===== src/rtl/simd_ctrl_unit_v2_pkg.sv =====
// Shared types and field positions for the SIMD matrix-multiply controller.
package simd_ctrl_pkg;

    typedef enum logic [2:0] {
        OpNop    = 3'd0,
        OpFetchB = 3'd1,
        OpFetchA = 3'd2,
        OpMatmul = 3'd3,
        OpStore  = 3'd4,
        OpClear  = 3'd5
    } opcode_e;

    typedef enum logic [2:0] {
        StIdle,
        StFetchB,
        StFetchA,
        StMatmul,
        StStore,
        StClear
    } state_e;

    localparam int unsigned OPC_LSB  = 0;
    localparam int unsigned ADDR_LSB = 3;

endpackage


===== src/rtl/simd_ctrl_unit_v2_if.sv =====
// Instruction valid/ready channel between the GPIO instruction source and the controller.
interface simd_ctrl_unit_v2_if #(
    parameter int unsigned IW = 32
);
    logic [IW-1:0] INSTR;
    logic          INSTR_VALID;
    logic          INSTR_READY;

    modport master (output INSTR, output INSTR_VALID, input INSTR_READY);
    modport slave  (input INSTR, input INSTR_VALID, output INSTR_READY);
endinterface


===== src/rtl/simd_pe_onehot_dec.sv =====
// Row-address to per-PE one-hot decoder; address 0 selects the most significant PE.
module simd_pe_onehot_dec #(
    parameter int unsigned N = 16,
    localparam int unsigned LogN = $clog2(N)
) (
    input  logic [LogN-1:0] addr,
    output logic [N-1:0]    onehot
);
    always_comb begin
        onehot = '0;
        for (int unsigned i = 0; i < N; i++) begin
            onehot[i] = (addr == LogN'(N - 1 - i));
        end
    end
endmodule


===== src/rtl/simd_ctrl_unit_v2.sv =====
// SIMD matrix-multiply controller: decodes instructions and sequences the PE array.
// Optional MATMUL cycle counter enabled by defining SIMD_CTRL_PERF_CNT_EN.
module simd_ctrl_unit_v2
    import simd_ctrl_pkg::*;
#(
    parameter int unsigned N     = 16,
    parameter int unsigned DEPTH = 16,
    parameter int unsigned IW    = 32,
    localparam int unsigned LogN = $clog2(N)
) (
    input  logic               CLK,
    input  logic               RSTN,
    simd_ctrl_unit_v2_if.slave ibus,
    input  logic               ONSWT,
    output logic               OFFSWT,
    output logic               DONE,
    output logic               BUSY,
    output logic               ERR_ILLEGAL,
    output logic               MATAB_MUX,
    output logic               DOUT_MUX,
    output logic [LogN-1:0]    SEQ_A,
    output logic [LogN-1:0]    SEQ_B,
    output logic [LogN-1:0]    SEQ_DATC,
    output logic [N-1:0]       MAC_CTRL,
    output logic [N-1:0]       RST_MUL,
    output logic [N-1:0]       INC_PC,
    output logic [N-1:0]       MAT_MUX,
`ifdef SIMD_CTRL_PERF_CNT_EN
    output logic [31:0]        PERF_MAC_CYCLES,
`endif
    output logic [N-1:0]       WRITE_MAT
);
    localparam int unsigned CntW = (DEPTH > 1) ? $clog2(DEPTH) : 1;
    localparam logic [CntW-1:0] CntLast = CntW'(DEPTH - 1);

    state_e          state_q, state_d;
    logic [CntW-1:0] cnt_q, cnt_d;
    logic [LogN-1:0] addr_c_q, addr_c_d;
    logic            off_q, off_d, done_q, done_d, err_q, err_d;
    logic            matab_q, matab_d, dout_q, dout_d;
    logic [LogN-1:0] seq_a_q, seq_a_d, seq_b_q, seq_b_d;
    logic [N-1:0]    mac_q, mac_d, rst_q, rst_d, inc_q, inc_d, mmux_q, mmux_d, wm_q, wm_d;

    logic            accept, halt;
    logic [2:0]      opc;
    logic [LogN-1:0] addr;
    logic [N-1:0]    onehot;

    assign opc    = ibus.INSTR[OPC_LSB +: 3];
    assign addr   = ibus.INSTR[ADDR_LSB +: LogN];
    assign halt   = ibus.INSTR[ADDR_LSB + LogN];
    assign accept = ibus.INSTR_VALID && ibus.INSTR_READY;

    assign ibus.INSTR_READY = (state_q == StIdle) && ONSWT && !off_q;
    assign BUSY             = (state_q != StIdle);

    simd_pe_onehot_dec #(.N(N)) u_wm_dec (
        .addr   (addr),
        .onehot (onehot)
    );

    always_comb begin
        state_d  = state_q;
        cnt_d    = '0;
        addr_c_d = addr_c_q;
        off_d    = off_q | (accept & halt);
        err_d    = accept && (opc == 3'd6 || opc == 3'd7);
        unique case (state_q)
            StIdle: begin
                if (accept) begin
                    case (opc)
                        OpFetchB: state_d = StFetchB;
                        OpFetchA: state_d = StFetchA;
                        OpMatmul: state_d = StMatmul;
                        OpStore:  state_d = StStore;
                        OpClear:  state_d = StClear;
                        default:  state_d = StIdle;
                    endcase
                end
            end
            // Loop runs to completion regardless of ONSWT; only reset aborts it.
            StMatmul: begin
                if (cnt_q == CntLast) state_d = StIdle;
                else                  cnt_d   = cnt_q + 1'b1;
            end
            default: state_d = StIdle;
        endcase

        // Controls are decoded from the next state so they register alongside it.
        done_d  = 1'b0;
        matab_d = 1'b1;
        dout_d  = 1'b0;
        seq_a_d = '0;
        seq_b_d = '0;
        mac_d   = '0;
        rst_d   = '0;
        inc_d   = '0;
        mmux_d  = '0;
        wm_d    = '0;
        unique case (state_d)
            StIdle:   rst_d = '1;
            StFetchB: begin
                matab_d = 1'b0;
                seq_b_d = addr;
                wm_d    = onehot;
                done_d  = 1'b1;
            end
            StFetchA: begin
                seq_a_d  = addr;
                mmux_d   = '1;
                wm_d     = '1;
                addr_c_d = addr;
                done_d   = 1'b1;
            end
            StMatmul: begin
                mac_d  = '1;
                inc_d  = '1;
                done_d = (cnt_d == CntLast);
            end
            StStore: begin
                dout_d = 1'b1;
                rst_d  = '1;
                done_d = 1'b1;
            end
            StClear: begin
                rst_d    = '1;
                addr_c_d = '0;
                done_d   = 1'b1;
            end
            default: rst_d = '1;
        endcase
    end

    always_ff @(posedge CLK) begin
        if (!RSTN) begin
            state_q  <= StIdle;
            cnt_q    <= '0;
            addr_c_q <= '0;
            off_q    <= 1'b0;
            done_q   <= 1'b0;
            err_q    <= 1'b0;
            matab_q  <= 1'b1;
            dout_q   <= 1'b0;
            seq_a_q  <= '0;
            seq_b_q  <= '0;
            mac_q    <= '0;
            rst_q    <= '1;
            inc_q    <= '0;
            mmux_q   <= '0;
            wm_q     <= '0;
        end else begin
            state_q  <= state_d;
            cnt_q    <= cnt_d;
            addr_c_q <= addr_c_d;
            off_q    <= off_d;
            done_q   <= done_d;
            err_q    <= err_d;
            matab_q  <= matab_d;
            dout_q   <= dout_d;
            seq_a_q  <= seq_a_d;
            seq_b_q  <= seq_b_d;
            mac_q    <= mac_d;
            rst_q    <= rst_d;
            inc_q    <= inc_d;
            mmux_q   <= mmux_d;
            wm_q     <= wm_d;
        end
    end

    assign OFFSWT      = off_q;
    assign DONE        = done_q;
    assign ERR_ILLEGAL = err_q;
    assign MATAB_MUX   = matab_q;
    assign DOUT_MUX    = dout_q;
    assign SEQ_A       = seq_a_q;
    assign SEQ_B       = seq_b_q;
    assign SEQ_DATC    = addr_c_q;
    assign MAC_CTRL    = mac_q;
    assign RST_MUL     = rst_q;
    assign INC_PC      = inc_q;
    assign MAT_MUX     = mmux_q;
    assign WRITE_MAT   = wm_q;

`ifdef SIMD_CTRL_PERF_CNT_EN
    logic [31:0] perf_q;

    always_ff @(posedge CLK) begin
        if (!RSTN || state_q == StClear) begin
            perf_q <= '0;
        end else if (state_q == StMatmul && perf_q != '1) begin
            perf_q <= perf_q + 32'd1;
        end
    end

    assign PERF_MAC_CYCLES = perf_q;
`endif
endmodule


===== src/flat_wrapper.sv =====
// flat-port wrapper written by rule: the top's interface ports become plain ports
module simd_ctrl_unit_v2_flat import simd_ctrl_pkg::*;
#(
    parameter int unsigned N     = 16,
    parameter int unsigned DEPTH = 16,
    parameter int unsigned IW    = 32,
    localparam int unsigned LogN = $clog2(N)
)
  (CLK, RSTN, ONSWT, OFFSWT, DONE, BUSY, ERR_ILLEGAL, MATAB_MUX, DOUT_MUX, SEQ_A, SEQ_B, SEQ_DATC, MAC_CTRL, RST_MUL, INC_PC, MAT_MUX, WRITE_MAT, ibus_INSTR, ibus_INSTR_VALID, ibus_INSTR_READY);
  simd_ctrl_unit_v2_if #(.IW(IW)) ibus_i ();
  input  logic CLK;
  input  logic RSTN;
  input  logic ONSWT;
  output logic OFFSWT;
  output logic DONE;
  output logic BUSY;
  output logic ERR_ILLEGAL;
  output logic MATAB_MUX;
  output logic DOUT_MUX;
  output logic [LogN-1:0] SEQ_A;
  output logic [LogN-1:0] SEQ_B;
  output logic [LogN-1:0] SEQ_DATC;
  output logic [N-1:0] MAC_CTRL;
  output logic [N-1:0] RST_MUL;
  output logic [N-1:0] INC_PC;
  output logic [N-1:0] MAT_MUX;
  output logic [N-1:0] WRITE_MAT;
  input wire logic [$bits(ibus_i.INSTR)-1:0] ibus_INSTR;
  input wire logic [$bits(ibus_i.INSTR_VALID)-1:0] ibus_INSTR_VALID;
  output wire logic [$bits(ibus_i.INSTR_READY)-1:0] ibus_INSTR_READY;
  assign ibus_i.INSTR = ibus_INSTR;
  assign ibus_i.INSTR_VALID = ibus_INSTR_VALID;
  assign ibus_INSTR_READY = ibus_i.INSTR_READY;
  simd_ctrl_unit_v2 #(.N(N), .DEPTH(DEPTH), .IW(IW)) u_core (.CLK(CLK), .RSTN(RSTN), .ibus(ibus_i), .ONSWT(ONSWT), .OFFSWT(OFFSWT), .DONE(DONE), .BUSY(BUSY), .ERR_ILLEGAL(ERR_ILLEGAL), .MATAB_MUX(MATAB_MUX), .DOUT_MUX(DOUT_MUX), .SEQ_A(SEQ_A), .SEQ_B(SEQ_B), .SEQ_DATC(SEQ_DATC), .MAC_CTRL(MAC_CTRL), .RST_MUL(RST_MUL), .INC_PC(INC_PC), .MAT_MUX(MAT_MUX), .WRITE_MAT(WRITE_MAT));
endmodule

===== config.mk =====
export PLATFORM = ihp-sg13g2
export DESIGN_NAME = simd_ctrl_unit_v2_flat
export DESIGN_NICKNAME = d
export VERILOG_FILES = /design/src/rtl/simd_ctrl_unit_v2_pkg.sv /design/src/rtl/simd_ctrl_unit_v2_if.sv /design/src/rtl/simd_pe_onehot_dec.sv /design/src/rtl/simd_ctrl_unit_v2.sv /design/src/flat_wrapper.sv
export SDC_FILE = /design/constraint.sdc
export NUM_CORES = 1
export LEC_CHECK = 0
export BUFFER_PORTS_ARGS = -buffer_cell sg13g2_buf_2
export CAP_MARGIN = 20
export CORE_ASPECT_RATIO = 0.5
export CORE_MARGIN = 25
export CORE_UTILIZATION = 40
export DETAILED_ROUTE_END_ITERATION = 6
export GPL_ROUTABILITY_DRIVEN = 0
export PLACE_DENSITY = 0.78
export RECOVER_POWER = 25
export SKIP_LAST_GASP = 1
export SYNTH_ARGS = -nofsm -noshare
export SYNTH_HDL_FRONTEND = slang
export SYNTH_SLANG_ARGS = --single-unit

===== constraint.sdc =====
create_clock -name CLK -period 1.4 [get_ports CLK]
set_clock_uncertainty 0.2 [all_clocks]
set_input_delay 0.28 -clock CLK [delete_from_list [all_inputs] [get_ports CLK]]
set_output_delay 0.28 -clock CLK [all_outputs]
set_load 0.05 [all_outputs]

===== ihp-sg13g2_excerpts/config.mk =====
# Some lines of ihp-sg13g2/config.mk
# A value set with ?= is a default, which the design's own settings replace.
export DONT_USE_CELLS += \
sg13g2_lgcp_1 \
sg13g2_sighold \
sg13g2_slgcp_1 \
sg13g2_dfrbp_2
export IO_PLACER_V ?= Metal2
export IO_PLACER_H ?= Metal3
export MIN_ROUTING_LAYER    ?= Metal2
export MAX_ROUTING_LAYER    ?= Metal5

===== ihp-sg13g2_excerpts/tech.lef =====
# Some lines of ihp-sg13g2/lef/sg13g2_tech.lef
LAYER Metal1
  TYPE ROUTING ;
  DIRECTION HORIZONTAL ;
  PITCH 0.42 ;
  WIDTH 0.16 ;
END Metal1
LAYER Metal2
  TYPE ROUTING ;
  DIRECTION VERTICAL ;
  PITCH 0.48 ;
  WIDTH 0.20 ;
END Metal2
LAYER Metal3
  TYPE ROUTING ;
  DIRECTION HORIZONTAL ;
  PITCH 0.42 ;
  WIDTH 0.20 ;
END Metal3
LAYER Metal4
  TYPE ROUTING ;
  DIRECTION VERTICAL ;
  PITCH 0.48 ;
  WIDTH 0.20 ;
END Metal4
LAYER Metal5
  TYPE ROUTING ;
  DIRECTION HORIZONTAL ;
  PITCH 0.42 ;
  WIDTH 0.20 ;
END Metal5
# Some lines of ihp-sg13g2/lef/sg13g2_stdcell.lef
SITE CoreSite
  CLASS CORE ;
  SIZE 0.48 BY 3.78 ;
END CoreSite

===== ihp-sg13g2_excerpts/setRC.tcl =====
# Some lines of ihp-sg13g2/setRC.tcl
# kohm/um and pF/um, for estimates until the routed wires are extracted.
set_layer_rc -layer Metal2 -resistance 2.53519E-03 -capacitance 1.69121E-04
set_layer_rc -layer Metal3 -resistance 1.54329E-03 -capacitance 1.82832E-04
set_layer_rc -layer Metal4 -resistance 6.31424E-04 -capacitance 1.66454E-04
set_layer_rc -layer Metal5 -resistance 6.84051E-04 -capacitance 8.57431E-05
set_wire_rc -signal -resistance 2.07259E-03 -capacitance 1.73072E-04
set_wire_rc -clock -resistance 2.48603E-03 -capacitance 1.44812E-04

===== ihp-sg13g2_excerpts/cells.lib =====
/* An excerpt, not the whole library; the values are those that the flow read. It holds, for a
   selection of cell families, the type with the most instances after synthesis of the first run.
   Some cells of the worst setup path after synthesis of the first run are included. Delay tables
   are given for some arcs of that path. Further tables are examples, with their first few index
   points only. Everything else is left out. */
/* ihp-sg13g2/lib/sg13g2_stdcell_typ_1p20V_25C.lib */
library (sg13g2_stdcell_typ_1p20V_25C) {
  delay_model : table_lookup;
  capacitive_load_unit (1,pf);
  leakage_power_unit : "1pW";
  time_unit : "1ns";
  voltage_unit : "1V";
  input_threshold_pct_fall : 50;
  input_threshold_pct_rise : 50;
  nom_temperature : 25;
  nom_voltage : 1.2;
  output_threshold_pct_fall : 50;
  output_threshold_pct_rise : 50;
  slew_lower_threshold_pct_fall : 20;
  slew_lower_threshold_pct_rise : 20;
  slew_upper_threshold_pct_fall : 80;
  slew_upper_threshold_pct_rise : 80;
  operating_conditions (sg13g2_stdcell_typ_1p20V_25C) {
    process : 1;
    temperature : 25;
    voltage : 1.2;
  }
  power_lut_template (POWER_7x7ds1) {
    variable_1 : input_transition_time;
    variable_2 : total_output_net_capacitance;
  }
  lu_table_template (TIMING_DELAY_7x7ds1) {
    variable_1 : input_net_transition;
    variable_2 : total_output_net_capacitance;
  }
  power_lut_template (passive_POWER_7x1ds1) {
    variable_1 : input_transition_time;
  }
  cell (sg13g2_buf_1) {
    area : 7.2576;
    cell_leakage_power : 110.317;
    pin (X) {
      direction : "output";
      function : "A";
      internal_power () {
        related_pin : "A";
        rise_power (POWER_7x7ds1) {
          index_1 ("0.0186, 0.0966, 0.174");
          index_2 ("0.001, 0.0234, 0.039");
          values ( \
            "0.00571442, 0.00612442, 0.00611389", \
            "0.00544305, 0.00577911, 0.00585591", \
            "0.00548104, 0.00572757, 0.00573619" \
          );
        }
      }
    }
    pin (A) {
      direction : "input";
      capacitance : 0.00226339;
      rise_capacitance : 0.00229273;
      fall_capacitance : 0.00223405;
    }
  }
  cell (sg13g2_dfrbpq_1) {
    area : 48.9888;
    cell_leakage_power : 510.516;
    pin (Q) {
      direction : "output";
      function : "IQ";
    }
    pin (CLK) {
      direction : "input";
      capacitance : 0.00276968;
      rise_capacitance : 0.00296935;
      fall_capacitance : 0.00253673;
      internal_power () {
        rise_power (passive_POWER_7x1ds1) {
          index_1 ("0.0186, 0.0966");
          values ( \
            "0.0110468, 0.0106605" \
          );
        }
      }
    }
    pin (D) {
      direction : "input";
      capacitance : 0.00141962;
      rise_capacitance : 0.00140953;
      fall_capacitance : 0.00142972;
    }
    pin (RESET_B) {
      direction : "input";
      capacitance : 0.00508666;
      rise_capacitance : 0.00509659;
      fall_capacitance : 0.00507838;
    }
    ff (IQ,IQN) {
      clear : "RESET_B'";
      clocked_on : "CLK";
      next_state : "D";
    }
  }
  cell (sg13g2_nand2b_1) {
    area : 9.072;
    cell_leakage_power : 128.618;
    pin (Y) {
      direction : "output";
      function : "!(!A_N*B)";
      timing () {
        related_pin : "A_N";
        timing_sense : positive_unate;
        timing_type : combinational;
        cell_fall (TIMING_DELAY_7x7ds1) {
          index_1 ("0.0186, 0.0966, 0.174, 0.3294, 0.6408, 1.263, 2.5074");
          index_2 ("0.001, 0.0234, 0.039, 0.0648, 0.108, 0.18, 0.3");
          values ( \
            "0.0626503, 0.158686, 0.222765, 0.32854, 0.505194, 0.799829, 1.29049", \
            "0.0948581, 0.191487, 0.25572, 0.361616, 0.538731, 0.83314, 1.32399", \
            "0.11484, 0.211766, 0.276001, 0.381948, 0.558875, 0.853438, 1.34449", \
            "0.142651, 0.240671, 0.305152, 0.411212, 0.588038, 0.882696, 1.37386", \
            "0.179495, 0.280579, 0.34457, 0.450354, 0.627321, 0.922105, 1.41301", \
            "0.224471, 0.333789, 0.397423, 0.502937, 0.67897, 0.973889, 1.46451", \
            "0.27708, 0.403655, 0.467955, 0.573956, 0.750569, 1.04411, 1.53455" \
          );
        }
      }
    }
    pin (A_N) {
      direction : "input";
      capacitance : 0.00224218;
      rise_capacitance : 0.0022721;
      fall_capacitance : 0.00221226;
    }
    pin (B) {
      direction : "input";
      capacitance : 0.00302537;
      rise_capacitance : 0.00314371;
      fall_capacitance : 0.00290704;
    }
  }
  cell (sg13g2_nor2_1) {
    area : 7.2576;
    cell_leakage_power : 82.9235;
    pin (Y) {
      direction : "output";
      function : "!(A+B)";
    }
    pin (A) {
      direction : "input";
      capacitance : 0.00304068;
      rise_capacitance : 0.00301218;
      fall_capacitance : 0.00306918;
    }
    pin (B) {
      direction : "input";
      capacitance : 0.00291906;
      rise_capacitance : 0.00299277;
      fall_capacitance : 0.00284534;
    }
  }
  cell (sg13g2_nor4_2) {
    area : 21.7728;
    pin (Y) {
      direction : "output";
      function : "!(A+B+C+D)";
      timing () {
        related_pin : "C";
        timing_sense : negative_unate;
        timing_type : combinational;
        cell_rise (TIMING_DELAY_7x7ds1) {
          index_1 ("0.0186, 0.0966, 0.174, 0.3294, 0.6408, 1.263, 2.5074");
          index_2 ("0.001, 0.0468, 0.078, 0.1296, 0.216, 0.36, 0.6");
          values ( \
            "0.0914896, 0.366506, 0.550948, 0.855455, 1.36546, 2.2153, 3.6316", \
            "0.115165, 0.392629, 0.577629, 0.883228, 1.39341, 2.24354, 3.6603", \
            "0.13108, 0.416917, 0.602156, 0.908036, 1.41844, 2.26848, 3.6865", \
            "0.153907, 0.466131, 0.653109, 0.959166, 1.47017, 2.32141, 3.73868", \
            "0.184139, 0.555214, 0.753106, 1.06475, 1.57717, 2.42881, 3.84633", \
            "0.230443, 0.693614, 0.92144, 1.25852, 1.78741, 2.64101, 4.05772", \
            "0.308915, 0.898428, 1.17894, 1.57503, 2.16212, 3.05847, 4.48963" \
          );
        }
      }
    }
    pin (A) {
      direction : "input";
      capacitance : 0.00575888;
      rise_capacitance : 0.00569235;
      fall_capacitance : 0.0058254;
    }
    pin (B) {
      direction : "input";
      capacitance : 0.00571716;
      rise_capacitance : 0.00569981;
      fall_capacitance : 0.0057345;
    }
    pin (C) {
      direction : "input";
      capacitance : 0.00567206;
      rise_capacitance : 0.00570015;
      fall_capacitance : 0.00564397;
    }
    pin (D) {
      direction : "input";
      capacitance : 0.00553397;
      rise_capacitance : 0.00571868;
      fall_capacitance : 0.00534926;
    }
  }
  cell (sg13g2_o21ai_1) {
    area : 9.072;
    cell_leakage_power : 126.64;
    pin (Y) {
      direction : "output";
      function : "!((A1+A2)*B1)";
    }
    pin (A1) {
      direction : "input";
      capacitance : 0.00337155;
      rise_capacitance : 0.00346418;
      fall_capacitance : 0.00327892;
    }
    pin (A2) {
      direction : "input";
      capacitance : 0.0033406;
      rise_capacitance : 0.00352754;
      fall_capacitance : 0.00315366;
    }
    pin (B1) {
      direction : "input";
      capacitance : 0.00320963;
      rise_capacitance : 0.00329962;
      fall_capacitance : 0.00311964;
    }
  }
}

# Word level (Yosys, flattened, before mapping)

Cells that the tools add are included.

Mux-type cells: 14
Order comparisons: 0
Equal/unequal tests: 30
Add/sub/neg operators: 1
$mul: 0
Bitwise operators: 2
Reduce and logical (&&, ||, !) cells: 14
Shift operators: 0
Div/mod/pow operators: 0

Operators by type and width:

| operator                                                               | count |
|---|---|
| 16-bit 2-to-1 mux                                                      | 3 |
| 4-bit equality test (second input constant)                            | 10 |
| 16-bit one-hot mux with 2 select lines                                 | 1 |
| 3-bit equality test (second input constant)                            | 6 |
| 4-bit by 3-bit equality test with 1-bit output (second input constant) | 4 |
| 3-bit by 2-bit equality test with 1-bit output (second input constant) | 5 |
| 3-bit one-hot mux with 5 select lines                                  | 1 |
| 4-bit by 2-bit equality test with 1-bit output (second input constant) | 2 |
| 4-bit 2-to-1 mux                                                       | 2 |
| 4-bit one-hot mux with 2 select lines                                  | 1 |
| 3-bit by 1-bit equality test with 1-bit output (second input constant) | 2 |
| 3-bit 2-to-1 mux                                                       | 2 |
| 3-bit one-hot mux with 2 select lines                                  | 1 |
| 4-bit by 1-bit adder with 4-bit output (second input constant)         | 1 |
| 4-bit by 1-bit equality test with 1-bit output (second input constant) | 1 |
| 1-bit logical AND                                                      | 4 |
| 4-bit logical NOT                                                      | 1 |
| 2-bit AND reduction                                                    | 2 |
| 4-bit OR reduction                                                     | 1 |
| 3-bit logical NOT                                                      | 1 |
| 3-bit nonzero test                                                     | 1 |
| 3-bit OR reduction                                                     | 1 |
| 1-bit 2-to-1 mux                                                       | 2 |
| 1-bit one-hot mux with 2 select lines                                  | 1 |
| 5 further kinds                                                        | 5 |

ROM bits: 0
Latch bits: 0
Register bits: 88
Memories: 0
Bits of input ports: 36
Logic and storage cells: 75
Output and inout bits: 99
Bits in writable memories: 0

# Logic depth before layout (Yosys ltp)

Gate-level depths: netlist of the first run.

Depth after elaboration: 9
Gate-level depth with buffers: 6
Depth with buffers taken out: 6

# Modules after synthesis

From an unflattened synthesis of the first run, not the netlist that was laid out.

Cell total of the unflattened synthesis: 214
Area, all modules: 3744.9 um^2

Modules (own cells, without submodules):

| module             | cells each | area an instance (um^2) | instances | sequential area each (um^2) |
|---|---|---|---|---|
| simd_ctrl_unit_v2  | 192        | 3505.4                  | 1         | 2106.5 |
| simd_pe_onehot_dec | 22         | 239.5                   | 1         | 0.0 |

# Worst setup path after synthesis of the first run

OpenSTA, ideal clock, no wires.

Path kind: reg2reg
Start point: register u_core.off_q (netlist: u_core.OFFSWT)
End point: register u_core.wm_q[15] (netlist: u_core.WRITE_MAT[15])
Library setup time: 0.135 ns
Stages on the path, launching flop included: 6
Arrival time: 1.136 ns
Data required time: 1.065 ns
Setup slack: -0.071 ns
Cells stage by stage: dfrbpq_1 nand2b_1 nor4_2 nand2_2 buf_4 o21ai_1

Cells in the longest elaborated chain, start to end: 7
Elaborated cells between the ends (all ways): 8
Those cells by class: 2 x eq/ne; 3 x mux; 3 x reduce/logical

Ends and longest elaborated chain:

| element                                                                                                          | RTL line                 | text |
|---|---|---|
| from (decl)                                                                                                      | simd_ctrl_unit_v2.sv:39  | `logic off_q, off_d, done_q, done_d, err_q, err_d;` |
| from (signal assigned)                                                                                           | simd_ctrl_unit_v2.sv:139 | `off_q <= 1'b0;` |
| from (signal assigned)                                                                                           | simd_ctrl_unit_v2.sv:155 | `off_q <= off_d;` |
| 1-bit logical NOT *                                                                                              | simd_ctrl_unit_v2.sv:54  | `assign ibus.INSTR_READY = (state_q == StIdle) && ONSWT && !off_q;` |
| 1-bit logical AND *                                                                                              | simd_ctrl_unit_v2.sv:54  |  |
| 1-bit logical AND *                                                                                              | simd_ctrl_unit_v2.sv:52  | `assign accept = ibus.INSTR_VALID && ibus.INSTR_READY;` |
| 3-bit 2-to-1 mux *                                                                                               | simd_ctrl_unit_v2.sv:70  | `if (accept) begin` |
| 3-bit one-hot mux with 2 select lines *                                                                          | simd_ctrl_unit_v2.sv:68  | `unique case (state_q)` |
| 3-bit by 2-bit equality test with 1-bit output or 3-bit by 1-bit equality test with 1-bit output (tied branches) | simd_ctrl_unit_v2.sv:100 | `unique case (state_d)` |
| 16-bit one-hot mux with 2 select lines *                                                                         | simd_ctrl_unit_v2.sv:100 |  |
| to (signal assigned)                                                                                             | simd_ctrl_unit_v2.sv:166 | `wm_q <= wm_d;` |
| to (decl)                                                                                                        | simd_ctrl_unit_v2.sv:42  | `logic [N-1:0] mac_q, mac_d, rst_q, rst_d, inc_q, inc_d, mmux_q, mmux_d, wm_q, wm_d;` |

Mark *: on every way between the ends. The rest lies on a longest branch, timed or not.
A chain may end at the register's enable or synchronous reset.

# Final worst setup path of the first run

Start point: register u_core.state_q[2]
End point: register u_core.seq_b_q[1] (netlist: u_core.SEQ_B[1])

Cells in the longest elaborated chain, start to end: 8
Elaborated cells between the ends (all ways): 10
Those cells by class: 2 x eq/ne; 3 x mux; 5 x reduce/logical

Ends and longest elaborated chain:

| element                                          | RTL line                                         | text |
|---|---|---|
| from (decl)                                      | simd_ctrl_unit_v2.sv:36                          | `state_e state_q, state_d;` |
| from (signal assigned)                           | simd_ctrl_unit_v2.sv:136                         | `state_q <= StIdle;` |
| from (signal assigned)                           | simd_ctrl_unit_v2.sv:152                         | `state_q <= state_d;` |
| 3-bit logical NOT                                | simd_ctrl_unit_v2.sv:54, simd_ctrl_unit_v2.sv:68 |  |
| 1-bit logical AND (2 in a row)                   | simd_ctrl_unit_v2.sv:54                          |  |
| 1-bit logical AND                                | simd_ctrl_unit_v2.sv:52                          |  |
| 3-bit 2-to-1 mux                                 | simd_ctrl_unit_v2.sv:70                          |  |
| 3-bit one-hot mux with 2 select lines *          | simd_ctrl_unit_v2.sv:68                          |  |
| 3-bit by 1-bit equality test with 1-bit output * | simd_ctrl_unit_v2.sv:100                         |  |
| 2-bit AND reduction (no source line) *           | -                                                |  |
| to (signal assigned)                             | simd_ctrl_unit_v2.sv:161                         | `seq_b_q <= seq_b_d;` |
| to (decl)                                        | simd_ctrl_unit_v2.sv:41                          | `logic [LogN-1:0] seq_a_q, seq_a_d, seq_b_q, seq_b_d;` |

Marked as above.

# Cells and area after synthesis of the first run, for the excerpt's cell types

Instances and area:

| cell type        | count | area (um^2) |
|---|---|---|
| buf_1            | 61    | 442.7 |
| dfrbpq_1         | 43    | 2106.5 |
| o21ai_1          | 19    | 172.4 |
| nand2b_1         | 10    | 90.7 |
| nor2_1           | 9     | 65.3 |
| nor4_2           | 1     | 21.8 |
| other types (19) | 63    | 591.5 |
| all cells        | 206   | 3490.9 |

# Worst setup path after synthesis of the first run, arc by arc

OpenSTA, ideal clock, no wires.

Path kind: reg2reg
Clock arrival at the launching flip-flop: 0.0000 ns

Arcs:

| cell type | pins   | transitions | input slew (ns) | load (pF) | cell delay (ns) |
|---|---|---|---|---|---|
| dfrbpq_1  | CLK->Q | rise->fall  | 0.0000          | 0.0579    | 0.2765 |
| nand2b_1  | A_N->Y | fall->fall  | 0.1814          | 0.0170    | 0.1852 |
| nor4_2    | C->Y   | fall->rise  | 0.1109          | 0.0309    | 0.3002 |
| nand2_2   | B->Y   | rise->fall  | 0.3181          | 0.0335    | 0.2023 |
| buf_4     | A->X   | fall->fall  | 0.1446          | 0.0312    | 0.1368 |
| o21ai_1   | B1->Y  | fall->rise  | 0.0425          | 0.0014    | 0.0350 |

Arrival time: 1.1361 ns
Data required time: 1.0649 ns
Setup slack: -0.0712 ns

==> impl_metrics.csv, run 1 <==
group,metric,value,unit
routing,top_layer_used,"Metal4",
synthesis,muxShareOfSynthArea,0,%
synthesis,yosysWarnings,1,
synthesis,synth_area_leader_cell,"dfrbpq_1",
routing,wire_per_inst,25.52,µm
synthesis,synth-xor-area-share,1.247,%
synthesis,yosysUniqueCellTypes,25,
finish,area_growth,43.76,%
run,drv_cap,0,
worst_setup_path,r2r_slack,0.06,ns
routing,metal3WireLength,3096,µm
status,status,"completed",
worst_setup_path,crit_required,1.32,ns
synthesis,synth_top_area_share,60.34,%
die,die_h,116.1,µm
worst_setup_path,reg2reg_from,"u_core.state_q[2]$_SDFF_PN0_",
sta,drv_fanout,0,
synthesis,synth_comb_area_leader,"simple AND/OR/NAND/NOR gates",
routing,drt_drc_violations_left,0,
die,die_width,182.1,µm
routing,drt-metal2-wl,5455,µm
power,p_seq_share,69.6,%
finish,drive_gt1_share,35.78,%
routing,drtIter0Drc,137,
worst_setup_path,critPathKind,"register to register",
worst_setup_path,r2r_cells,6,
worst_setup_path,rr_endpoint,"u_core.SEQ_B[1]$_SDFF_PN0_",
routing,avgViaCountPerCell,4.686,
place,dp_slack,-0.1062,ns
routing,vias,1598,
finish,num-fill-cells,437,
die,core_area,8451,µm²
die,nWellTaps,0,
synthesis,syn_area,3491,µm²
hold_path,hold_path_class,"input port to register",
sta,relSlewSlack,90.29,%
power,p_int,1979,µW
clocking,cts_buffers,9,
clocking,clockBufferDepth,2,
sta,hold_ws,0.02036,ns
place,dp_hpwl,7182,µm
grt,grt_max_degree,9,
sta,fin_setup_tns,0,ns
routing,ant_nets,0,
grt,grt_first_pass_wirelength,12360,µm
synthesis,synth_area_leaders,"dfrbpq_1 (60%), buf_1 (13%), o21ai_1 (4.9%), nand2b_1 (2.6%), and2_1 (2.1%)",
routing,first_pass_iters,4,
synthesis,synthFlopType,"dfrbpq_1",
hold_path,holdCritStartpoint,"ibus_INSTR[7]",
finish,fin_nets,372,
sta,setup_viol,0,
clocking,htree_levels,3,
worst_setup_path,cp_max_fo,6,
synthesis,synth-seq-cells,43,
clocking,cts.sinks,43,
worst_setup_path,worstSetupEndpointType,"register",
routing,finalWirelength,8702,µm
die,die_area,21140,µm²
grt,track_usage,5.367,%
power,power_density,477.7,nW/µm²
sta,tightest_slew,0.2435,ns
synthesis,ys_seq_area_share,60.34,%
place,buffer_ports.inserted,110,
grt,overflow,0,
clocking,cts_root_buf,"buf_4",
power,power.switching,418.4,µW
worst_setup_path,cp.arrival,1.26,ns
power,power.leakage,0.2533,µW
grt,grt_pass1_vias,1587,
die,initial_core_util,41.31,%
sta,finalCriticalPeriod,1.343,ns
clocking,clkTransAtPathRegs,0.05,ns
sta,maxSlewViolCount,0,
grt,antenna_found_initial,0,
hold_path,worstHoldPathCells,3,
synthesis,syn_inst,206,
power,combPwrFrac,7.3,%
power,switching_share,17.45,%
synthesis,yosys.area_share.simple,17.10,%
hold_path,hold_end,"u_core.OFFSWT$_SDFF_PN0_",
sta,period_share,95.92,%
finish,diodes,0,
power,ir_worst_vdd,1989,µV
clocking,postCtsHoldBufs,0,
sta,hold_viol,0,
clocking,clk_latency,0.24,ns
routing,wl_metal4,151,µm
synthesis,synth_area_per_cell,16.95,µm²
die,ios,135,
synthesis,synth-compound-area-share,6.497,%
worst_setup_path,cp-start-kind,"register",
sta,timing.fmax,744.7,MHz
power,pwr-share-clk,23.1,%
sta,fin_ws,0.05714,ns
die,rows,17,
clocking,cts_tree,"built",
-- cells by family after synthesis --
| kind of cell | after synthesis |
|---|---|
| other cells | 1 |
| flops | 43 |
| xor+xnor | 3 |
| simple gates | 63 |
| compound gates | 25 |
| buf+inv | 71 |
-- flip-flops by register name (all words and copies together) (netlist names) --
register and flops:
u_core.state_q 3, u_core.MAT_MUX 1, u_core.ERR_ILLEGAL 1, u_core.WRITE_MAT 16, u_core.cnt_q 4, u_core.SEQ_A 4, u_core.OFFSWT 1, u_core.MAC_CTRL 1
u_core.DOUT_MUX 1, u_core.MATAB_MUX 1, u_core.SEQ_DATC 4, u_core.DONE 1, u_core.RST_MUL 1, u_core.SEQ_B 4
-- power by group through the flow --
stage                     logic (µW)  registers, µW  clock network [µW]
after floorplan                 84.5           1710                   0
after global placement           158           1690                   0
after detailed placement         162           1690                   0
after CTS                        165           1670                 572
after global routing             187           1670                 624
final                            174           1670                 554
-- cell type report --
cell class                 instances  area, µm²  share of cell area (%)
clock buffer                      11      145.2                   2.892
clock inverter                     5      27.22                  0.5423
inverter                           9      56.25                   1.121
multi-input combinational         91      898.1                   17.90
sequential                        43       2114                   42.12
tie                               43      312.1                   6.218
timing repair buffer             139       1466                   29.21
-- cell usage after synthesis (2+ instances only) --
| cell type | number |
|---|---|
| nand3b_1 | 4 |
| nand4_1 | 6 |
| nand2_1 | 8 |
| a21oi_1 | 6 |
| nor3_1 | 3 |
| xor2_1 | 2 |
| inv_2 | 2 |
| o21ai_1 | 19 |
| or2_1 | 3 |
| and2_1 | 8 |
| nand2b_1 | 10 |
| nor4_1 | 3 |
| nand3_1 | 4 |
| nor2_1 | 9 |
| inv_1 | 7 |
| dfrbpq_1 | 43 |
| buf_1 | 61 |
-- stage by stage --
stage                     total power [µW]  utilization [%]  instance area (µm²)  std cells
final                                 2398            59.38                 5019        341
after global routing                  2478            59.38                 5019        341
after CTS                             2405            58.87                 4975        338
after detailed placement              1853            55.07                 4654        321
after global placement                1849            55.07                 4654        321
after floorplan                       1796                -                 3801        248
-- routing by layer --
| layer | track usage [%] | up-vias |
|---|---|---|
| Metal1 | - | 875 |
| Metal2 | 15.46 | 690 |
| Metal3 | 6.955 | 33 |
| Metal4 | 0.06277 | 0 |
| Metal5 | 0 | - |
-- worst max-delay path: stages, from the launching register on --
cell and delay [ns]:
dfrbpq_2 0.20, nor3_2 0.16, buf_1 0.13, nand3_1 0.15, nor4_2 0.16, buf_2 0.14
and2_1 0.09
-- cell usage in the layout, fill, tap and decap left out, drive strengths merged --
master	n
nor3	4
dfrbpq	43
buf	150
nor2	9
nand2	9
or2	3
nor2b	1
nand2b	10
or3	1
and2	8
tiehi	43
o21ai	19
nand3b	4
a21oi	6
nand3	4
nor4	4
inv	14
xnor2	1
xor2	2
nand4	6
-- how the worst max path moves through the flow --
stage                     depth (start not counted)                    startpoint                         endpoint
after floorplan                                   6  u_core.state_q[1]$_SDFF_PN0_  u_core.WRITE_MAT[15]$_SDFF_PN0_
after global placement                            7                         ONSWT  u_core.WRITE_MAT[11]$_SDFF_PN0_
after detailed placement                          7                         ONSWT   u_core.WRITE_MAT[1]$_SDFF_PN0_
after CTS                                         4  u_core.state_q[1]$_SDFF_PN0_                 ibus_INSTR_READY
after global routing                              6  u_core.state_q[2]$_SDFF_PN0_       u_core.SEQ_B[1]$_SDFF_PN0_
final                                             6  u_core.state_q[2]$_SDFF_PN0_       u_core.SEQ_B[1]$_SDFF_PN0_
-- what timing repair did --
item | CTS | global route
pin swaps | 1 | 6
setup buffers | 1 | 3
resized for setup | 22 | 9
endpoints found under the setup margin | 10 | 31
No activity file was read; power rests on OpenSTA's default activity.
==> run 2, diff against run 1 <==
--- a/config.mk
+++ b/config.mk
@@ -8,7 +8,6 @@
 export BUFFER_PORTS_ARGS = -buffer_cell sg13g2_buf_2
 export CAP_MARGIN = 20
 export CORE_ASPECT_RATIO = 0.5
-export CORE_MARGIN = 25
 export CORE_UTILIZATION = 40
 export DETAILED_ROUTE_END_ITERATION = 6
 export GPL_ROUTABILITY_DRIVEN = 0
==> run 2 against run 1 <==
Net effect:
- sequential power hardly changed
- first-iteration DRC count is 20% lower
- clock power is 2% lower
- routed wire length is 12% lower
- count of clock-buffer cells in the layout stayed put
- power is 0.63% lower
- sequential share of layout area is 0.29 points higher
- sequential cell count stayed put
- combinational power is 2% lower
- non-clock buffer count is 4 higher
- design area is 0.76% lower
- worst setup slack better by 0.0088 ns
- largest power group unchanged
==> impl_metrics.csv, run 2 (synthesis gave the netlist of run 1 again) <==
group,metric,value,unit
finish,area_growth,42.67,%
routing,vias,1582,
die,initial_core_util,41.31,%
sta,rsz0062_at_grt,"yes",
clocking,clkTransAtPathRegs,0.05,ns
sta,hold_ws,0.02833,ns
grt,overflow,0,
place,dp_hpwl,6302,µm
place,dpl-instance-area,4656,µm²
finish,num-fill-cells,462,
worst_setup_path,reg2reg_from,"u_core.state_q[1]$_SDFF_PN0_",
worst_setup_path,crit_required,0.92,ns
routing,avgViaCountPerCell,4.586,
place,place_inst,324,
clocking,clockBufferDepth,2,
hold_path,holdCritStartpoint,"ibus_INSTR[5]",
power,power.leakage,0.2515,µW
finish,regArea,2112,µm²
finish,fin_area,4981,µm²
worst_setup_path,critPathKind,"register to primary output",
finish,fin_nets,376,
routing,drtIter0Drc,109,
sta,drv_fanout,0,
worst_setup_path,cpMostUsedCell,"buf_8",
routing,wire_per_inst,22.28,µm
finish,final_common_cell,"buf_2",
sta,finalCriticalPeriod,1.334,ns
worst_setup_path,slowest_delay,0.20,ns
routing,finalWirelength,7688,µm
grt,grt_pass1_vias,1620,
hold_path,hold_path_class,"input port to register",
status,status,"completed",
die,nWellTaps,0,
hold_path,worstHoldPathCells,2,
routing,ant_nets,0,
die,core_area,8451,µm²
power,ir_worst_vdd,2786,µV
finish,multiInputGateArea,876.4,µm²
grt,track_usage,6.270,%
die,die_width,167.1,µm
die,die_area,16890,µm²
finish,fin_cells,345,
finish,final_util,58.93,%
die,ios,135,
power,p_total,2382,µW
power,power_density,478.3,nW/µm²
clocking,htree_levels,3,
die,die_h,101.1,µm
sta,hold_viol,0,
sta,period_share,95.29,%
clocking,cts_tree,"built",
worst_setup_path,cp_cell_sequence,"buf_8 -> buf_8 -> buf_8 -> buf_8 -> buf_8",
worst_setup_path,r2r_cells,6,
routing,drt_drc_violations_left,0,
run,drv_cap,0,
clocking,cts.sinks,43,
worst_setup_path,cp.arrival,0.85,ns
worst_setup_path,cp-start-kind,"register",
sta,timing.fmax,749.6,MHz
sta,maxSlewViolCount,0,
worst_setup_path,rr_endpoint,"u_core.SEQ_B[0]$_SDFF_PN0_",
hold_path,hold_end,"u_core.SEQ_B[2]$_SDFF_PN0_",
clocking,clk_latency,0.23,ns
sta,setup_viol,0,
grt,antenna_found_initial,0,
finish,diodes,0,
worst_setup_path,r2r_slack,0.08,ns
sta,tightest_slew,0.2341,ns
clocking,cts_root_buf,"buf_4",
sta,relSlewSlack,90.66,%
finish,final_cell_mix,"buf_2 (78), buf_1 (47), tiehi (43)",
worst_setup_path,cp_max_fo,8,
clocking,cts_buffers,9,
grt,grt_first_pass_wirelength,11610,µm
finish,largest_reg_flops,16,
die,rows,17,
worst_setup_path,worstSetupEndpointType,"primary output",
finish,drive_gt1_share,33.91,%
grt,grt_max_degree,9,
routing,first_pass_iters,4,
worst_setup_path,cp_slowest_cell,"dfrbpq_2",
place,buffer_ports.inserted,110,
-- run 2: cell types whose count changed in the layout (fill, tap and decap cells not counted), sizes merged --
cell	previous run	this run
buf	150	154
-- run 2: layout make-up --
type	instances	area share (%)
timing repair buffer	143	29.14
clock inverter	5	0.5464
tie	43	6.266
clock buffer	11	2.914
sequential	43	42.40
inverter	9	1.129
multi-input combinational	91	17.60
-- run 2: timing repair --
action	in CTS	in global routing
resized for setup	23	4
hold buffers	0	0
setup buffers	0	5
endpoints found under the setup margin	9	20
pin swaps	1	5
-- run 2: worst max-delay path by stage --
stage                              startpoint                              end  slack [ns]  depth (start not counted)
3_5_place_dp                            ONSWT  u_core.WRITE_MAT[10]$_SDFF_PN0_       -0.08                          7
2_1_floorplan    u_core.state_q[1]$_SDFF_PN0_  u_core.WRITE_MAT[15]$_SDFF_PN0_       -0.05                          6
4_1_cts          u_core.state_q[0]$_SDFF_PN0_                 ibus_INSTR_READY        0.02                          4
3_3_place_gp                            ONSWT   u_core.WRITE_MAT[9]$_SDFF_PN0_       -0.08                          7
5_1_grt          u_core.state_q[0]$_SDFF_PN0_       u_core.SEQ_B[1]$_SDFF_PN0_       -0.01                          6
6_report       u_core.MAC_CTRL[14]$_SDFF_PN0_                     MAC_CTRL[15]        0.07                          5
-- run 2: report_power, final --
group / internal, µW / switching [µW] / total (µW)
combinational: 50.1 / 119 / 170
clock: 263 / 280 / 543
sequential: 1670 / 3.63 / 1670
-- run 2: worst max-delay path: cells and delay by family (launching register included) --
| kind | cells | cell delay [ns] |
|---|---|---|
| DFF | 1 | 0.20 |
| buffers and inverters | 5 | 0.42 |
-- run 2: metal layers --
layer | GRT usage [%] | wire length, µm | vias to the layer above
Metal5 | 0 | 0 | -
Metal2 | 17.59 | 4774 | 679
Metal4 | 0 | 80 | 0
Metal1 | - | - | 886
Metal3 | 8.637 | 2833 | 17
-- run 2: stage by stage --
stage	setup WS (ns)	setup TNS [ns]
finish	0.06599	0
global placement	-0.07637	-0.7678
detailed placement	-0.07676	-0.8840
floorplan	-0.04969	-0.4859
CTS	0.01784	0
global route	-0.01108	-0.01974
==> run 3, diff against run 2 <==
--- a/config.mk
+++ b/config.mk
@@ -11,7 +11,7 @@
 export CORE_UTILIZATION = 40
 export DETAILED_ROUTE_END_ITERATION = 6
 export GPL_ROUTABILITY_DRIVEN = 0
-export PLACE_DENSITY = 0.78
+export PLACE_DENSITY_LB_ADDON = 0.3
 export RECOVER_POWER = 25
 export SKIP_LAST_GASP = 1
 export SYNTH_ARGS = -nofsm -noshare
==> run 3 against run 2 <==
Net effect:
- sequential share of layout area is 0.17 points lower
- sequential power hardly changed
- worst hold slack better by 0.0052 ns
- largest power group unchanged
- cell count is 0.29% higher
- critical path depth stayed put
- register-to-register slack hardly changed
- largest cell class unchanged
- clock power hardly changed
- first-iteration DRC count is 83% higher
==> impl_metrics.csv, run 3 (synthesis gave the netlist of run 1 again) <==
group,metric,value,unit
clocking,clk_latency,0.23,ns
finish,final_cell_mix,"buf_2 (76), buf_1 (51), tiehi (43)",
grt,antenna_found_initial,0,
worst_setup_path,critPathKind,"register to primary output",
grt,grt_pass1_vias,1604,
routing,finalWirelength,7917,µm
sta,finalCriticalPeriod,1.332,ns
die,ios,135,
clocking,clockBufferDepth,2,
clocking,cts_tree,"built",
die,die_area,16890,µm²
finish,final_common_cell,"buf_2",
die,core_area,8451,µm²
run,drv_cap,0,
grt,overflow,0,
grt,grtUsagemetal4,0,%
worst_setup_path,reg2reg_from,"u_core.state_q[2]$_SDFF_PN0_",
clocking,htree_levels,3,
die,rows,17,
power,ir_worst_vdd,6586,µV
sta,tightest_slew,0.2339,ns
worst_setup_path,startpoint,"u_core.MAC_CTRL[14]$_SDFF_PN0_",
worst_setup_path,cpMostUsedCell,"buf_8",
routing,first_pass_iters,4,
routing,drt_drc_violations_left,0,
die,initial_core_util,41.31,%
sta,maxSlewViolCount,0,
power,power.leakage,0.2485,µW
routing,drtIter0Drc,200,
power,power_density,476.9,nW/µm²
grt,grt_busiest_layer,"Metal2",
hold_path,holdCritStartpoint,"ibus_INSTR[5]",
sta,drv_fanout,0,
grt,use_metal2,20.00,%
routing,avgViaCountPerCell,4.668,
clocking,cts.sinks,43,
worst_setup_path,slowest_delay,0.21,ns
worst_setup_path,cp.arrival,0.85,ns
sta,setup_viol,0,
power,p_total,2385,µW
routing,wire_per_inst,22.88,µm
place,buffer_ports.inserted,110,
grt,track_usage,6.533,%
worst_setup_path,cp_cell_sequence,"buf_8 -> buf_8 -> buf_8 -> buf_16 -> buf_8",
grt,grt_max_degree,9,
grt,grt_first_pass_wirelength,12060,µm
place,dp_hpwl,6442,µm
clocking,postCtsHoldBufs,0,
clocking,cts_root_buf,"buf_4",
finish,area_growth,43.24,%
clocking,clkTransAtPathRegs,0.05,ns
worst_setup_path,crit_required,0.92,ns
sta,period_share,95.14,%
finish,largest_reg_flops,16,
status,status,"completed",
finish,num-fill-cells,462,
sta,relSlewSlack,90.67,%
worst_setup_path,cp-start-kind,"register",
routing,vias,1615,
clocking,cts_buffers,9,
routing,ant_nets,0,
worst_setup_path,cp_max_fo,8,
sta,hold_ws,0.03351,ns
finish,drive_gt1_share,33.24,%
grt,grt_use_metal3,7.741,%
die,die_width,167.1,µm
sta,hold_viol,0,
finish,fin_nets,377,
finish,diodes,0,
die,die_h,101.1,µm
die,nWellTaps,0,
hold_path,hold_path_class,"input port to register",
worst_setup_path,cp_slowest_cell,"dfrbpq_2",
sta,timing.fmax,750.8,MHz
worst_setup_path,worstSetupEndpointType,"primary output",
## run 3: changes by cell type in the layout (fill, tap and decap cells not counted)
cell | previous run | this run
buf_1 | 47 | 51
nor4_1 | 3 | 2
nor4_2 | 1 | 2
buf_8 | 14 | 12
buf_2 | 78 | 76
buf_16 | 0 | 1
## run 3: path summary, 6_finish.rpt
path	end	slack, ns	depth (start not counted)
max	MAC_CTRL[2]	0.07	5
min	u_core.SEQ_B[2]$_SDFF_PN0_	0.03	2
max reg2reg	u_core.SEQ_DATC[2]$_SDFFE_PN0P_	0.08	7
min reg2reg	u_core.SEQ_DATC[3]$_SDFFE_PN0P_	0.11	2
## run 3: stage by stage
| stage | TNS (ns) | instance area [µm²] | std cells | worst slack, ns | util, % |
|---|---|---|---|---|---|
| floorplan | -0.4859 | 3801 | 248 | -0.04969 | - |
| detailed placement | -1.749 | 4632 | 323 | -0.1318 | 54.81 |
| global route | -0.01160 | 5000 | 346 | -0.006302 | 59.17 |
| CTS | 0 | 4970 | 341 | 0.007094 | 58.80 |
| global placement | -1.519 | 4632 | 323 | -0.1064 | 54.81 |
| finish | 0 | 5000 | 346 | 0.06804 | 59.17 |
## run 3: layer usage
metal   up-vias  part of all wire [%]  wire, µm
Metal1      887                     -         -
Metal2      697                    65      5171
Metal3       31                    33      2578
Metal4        0                   2.1       168
Metal5        -                     0         0
## run 3: where the power goes
group / switching (µW) / total, µW / internal, µW
combinational: 121 / 171 / 49.6
clock: 282 / 545 / 263
sequential: 3.31 / 1670 / 1670
## run 3: cell type report
class                   count  area, µm²  share of cell area, %
clock buffers              11      145.2                  2.903
clock inverters             5      27.22                 0.5443
flip-flops and latches     43       2112                  42.24
multi-input cells          91      887.2                  17.74
repair buffers            144       1461                  29.21
tie cells                  43      312.1                  6.241
inverters                   9      56.25                  1.125
## run 3: critical path: cells and delay by family (launching register included)
family | cells | cell delay (ns)
buf+inv | 5 | 0.42
flops | 1 | 0.21
## run 3: timing repair
item,CTS,global route
setup buffers,2,5
setup endpoints to repair,19,31
resized for setup,22,7
pin swaps,1,6
endpoints found under the hold margin,0,0
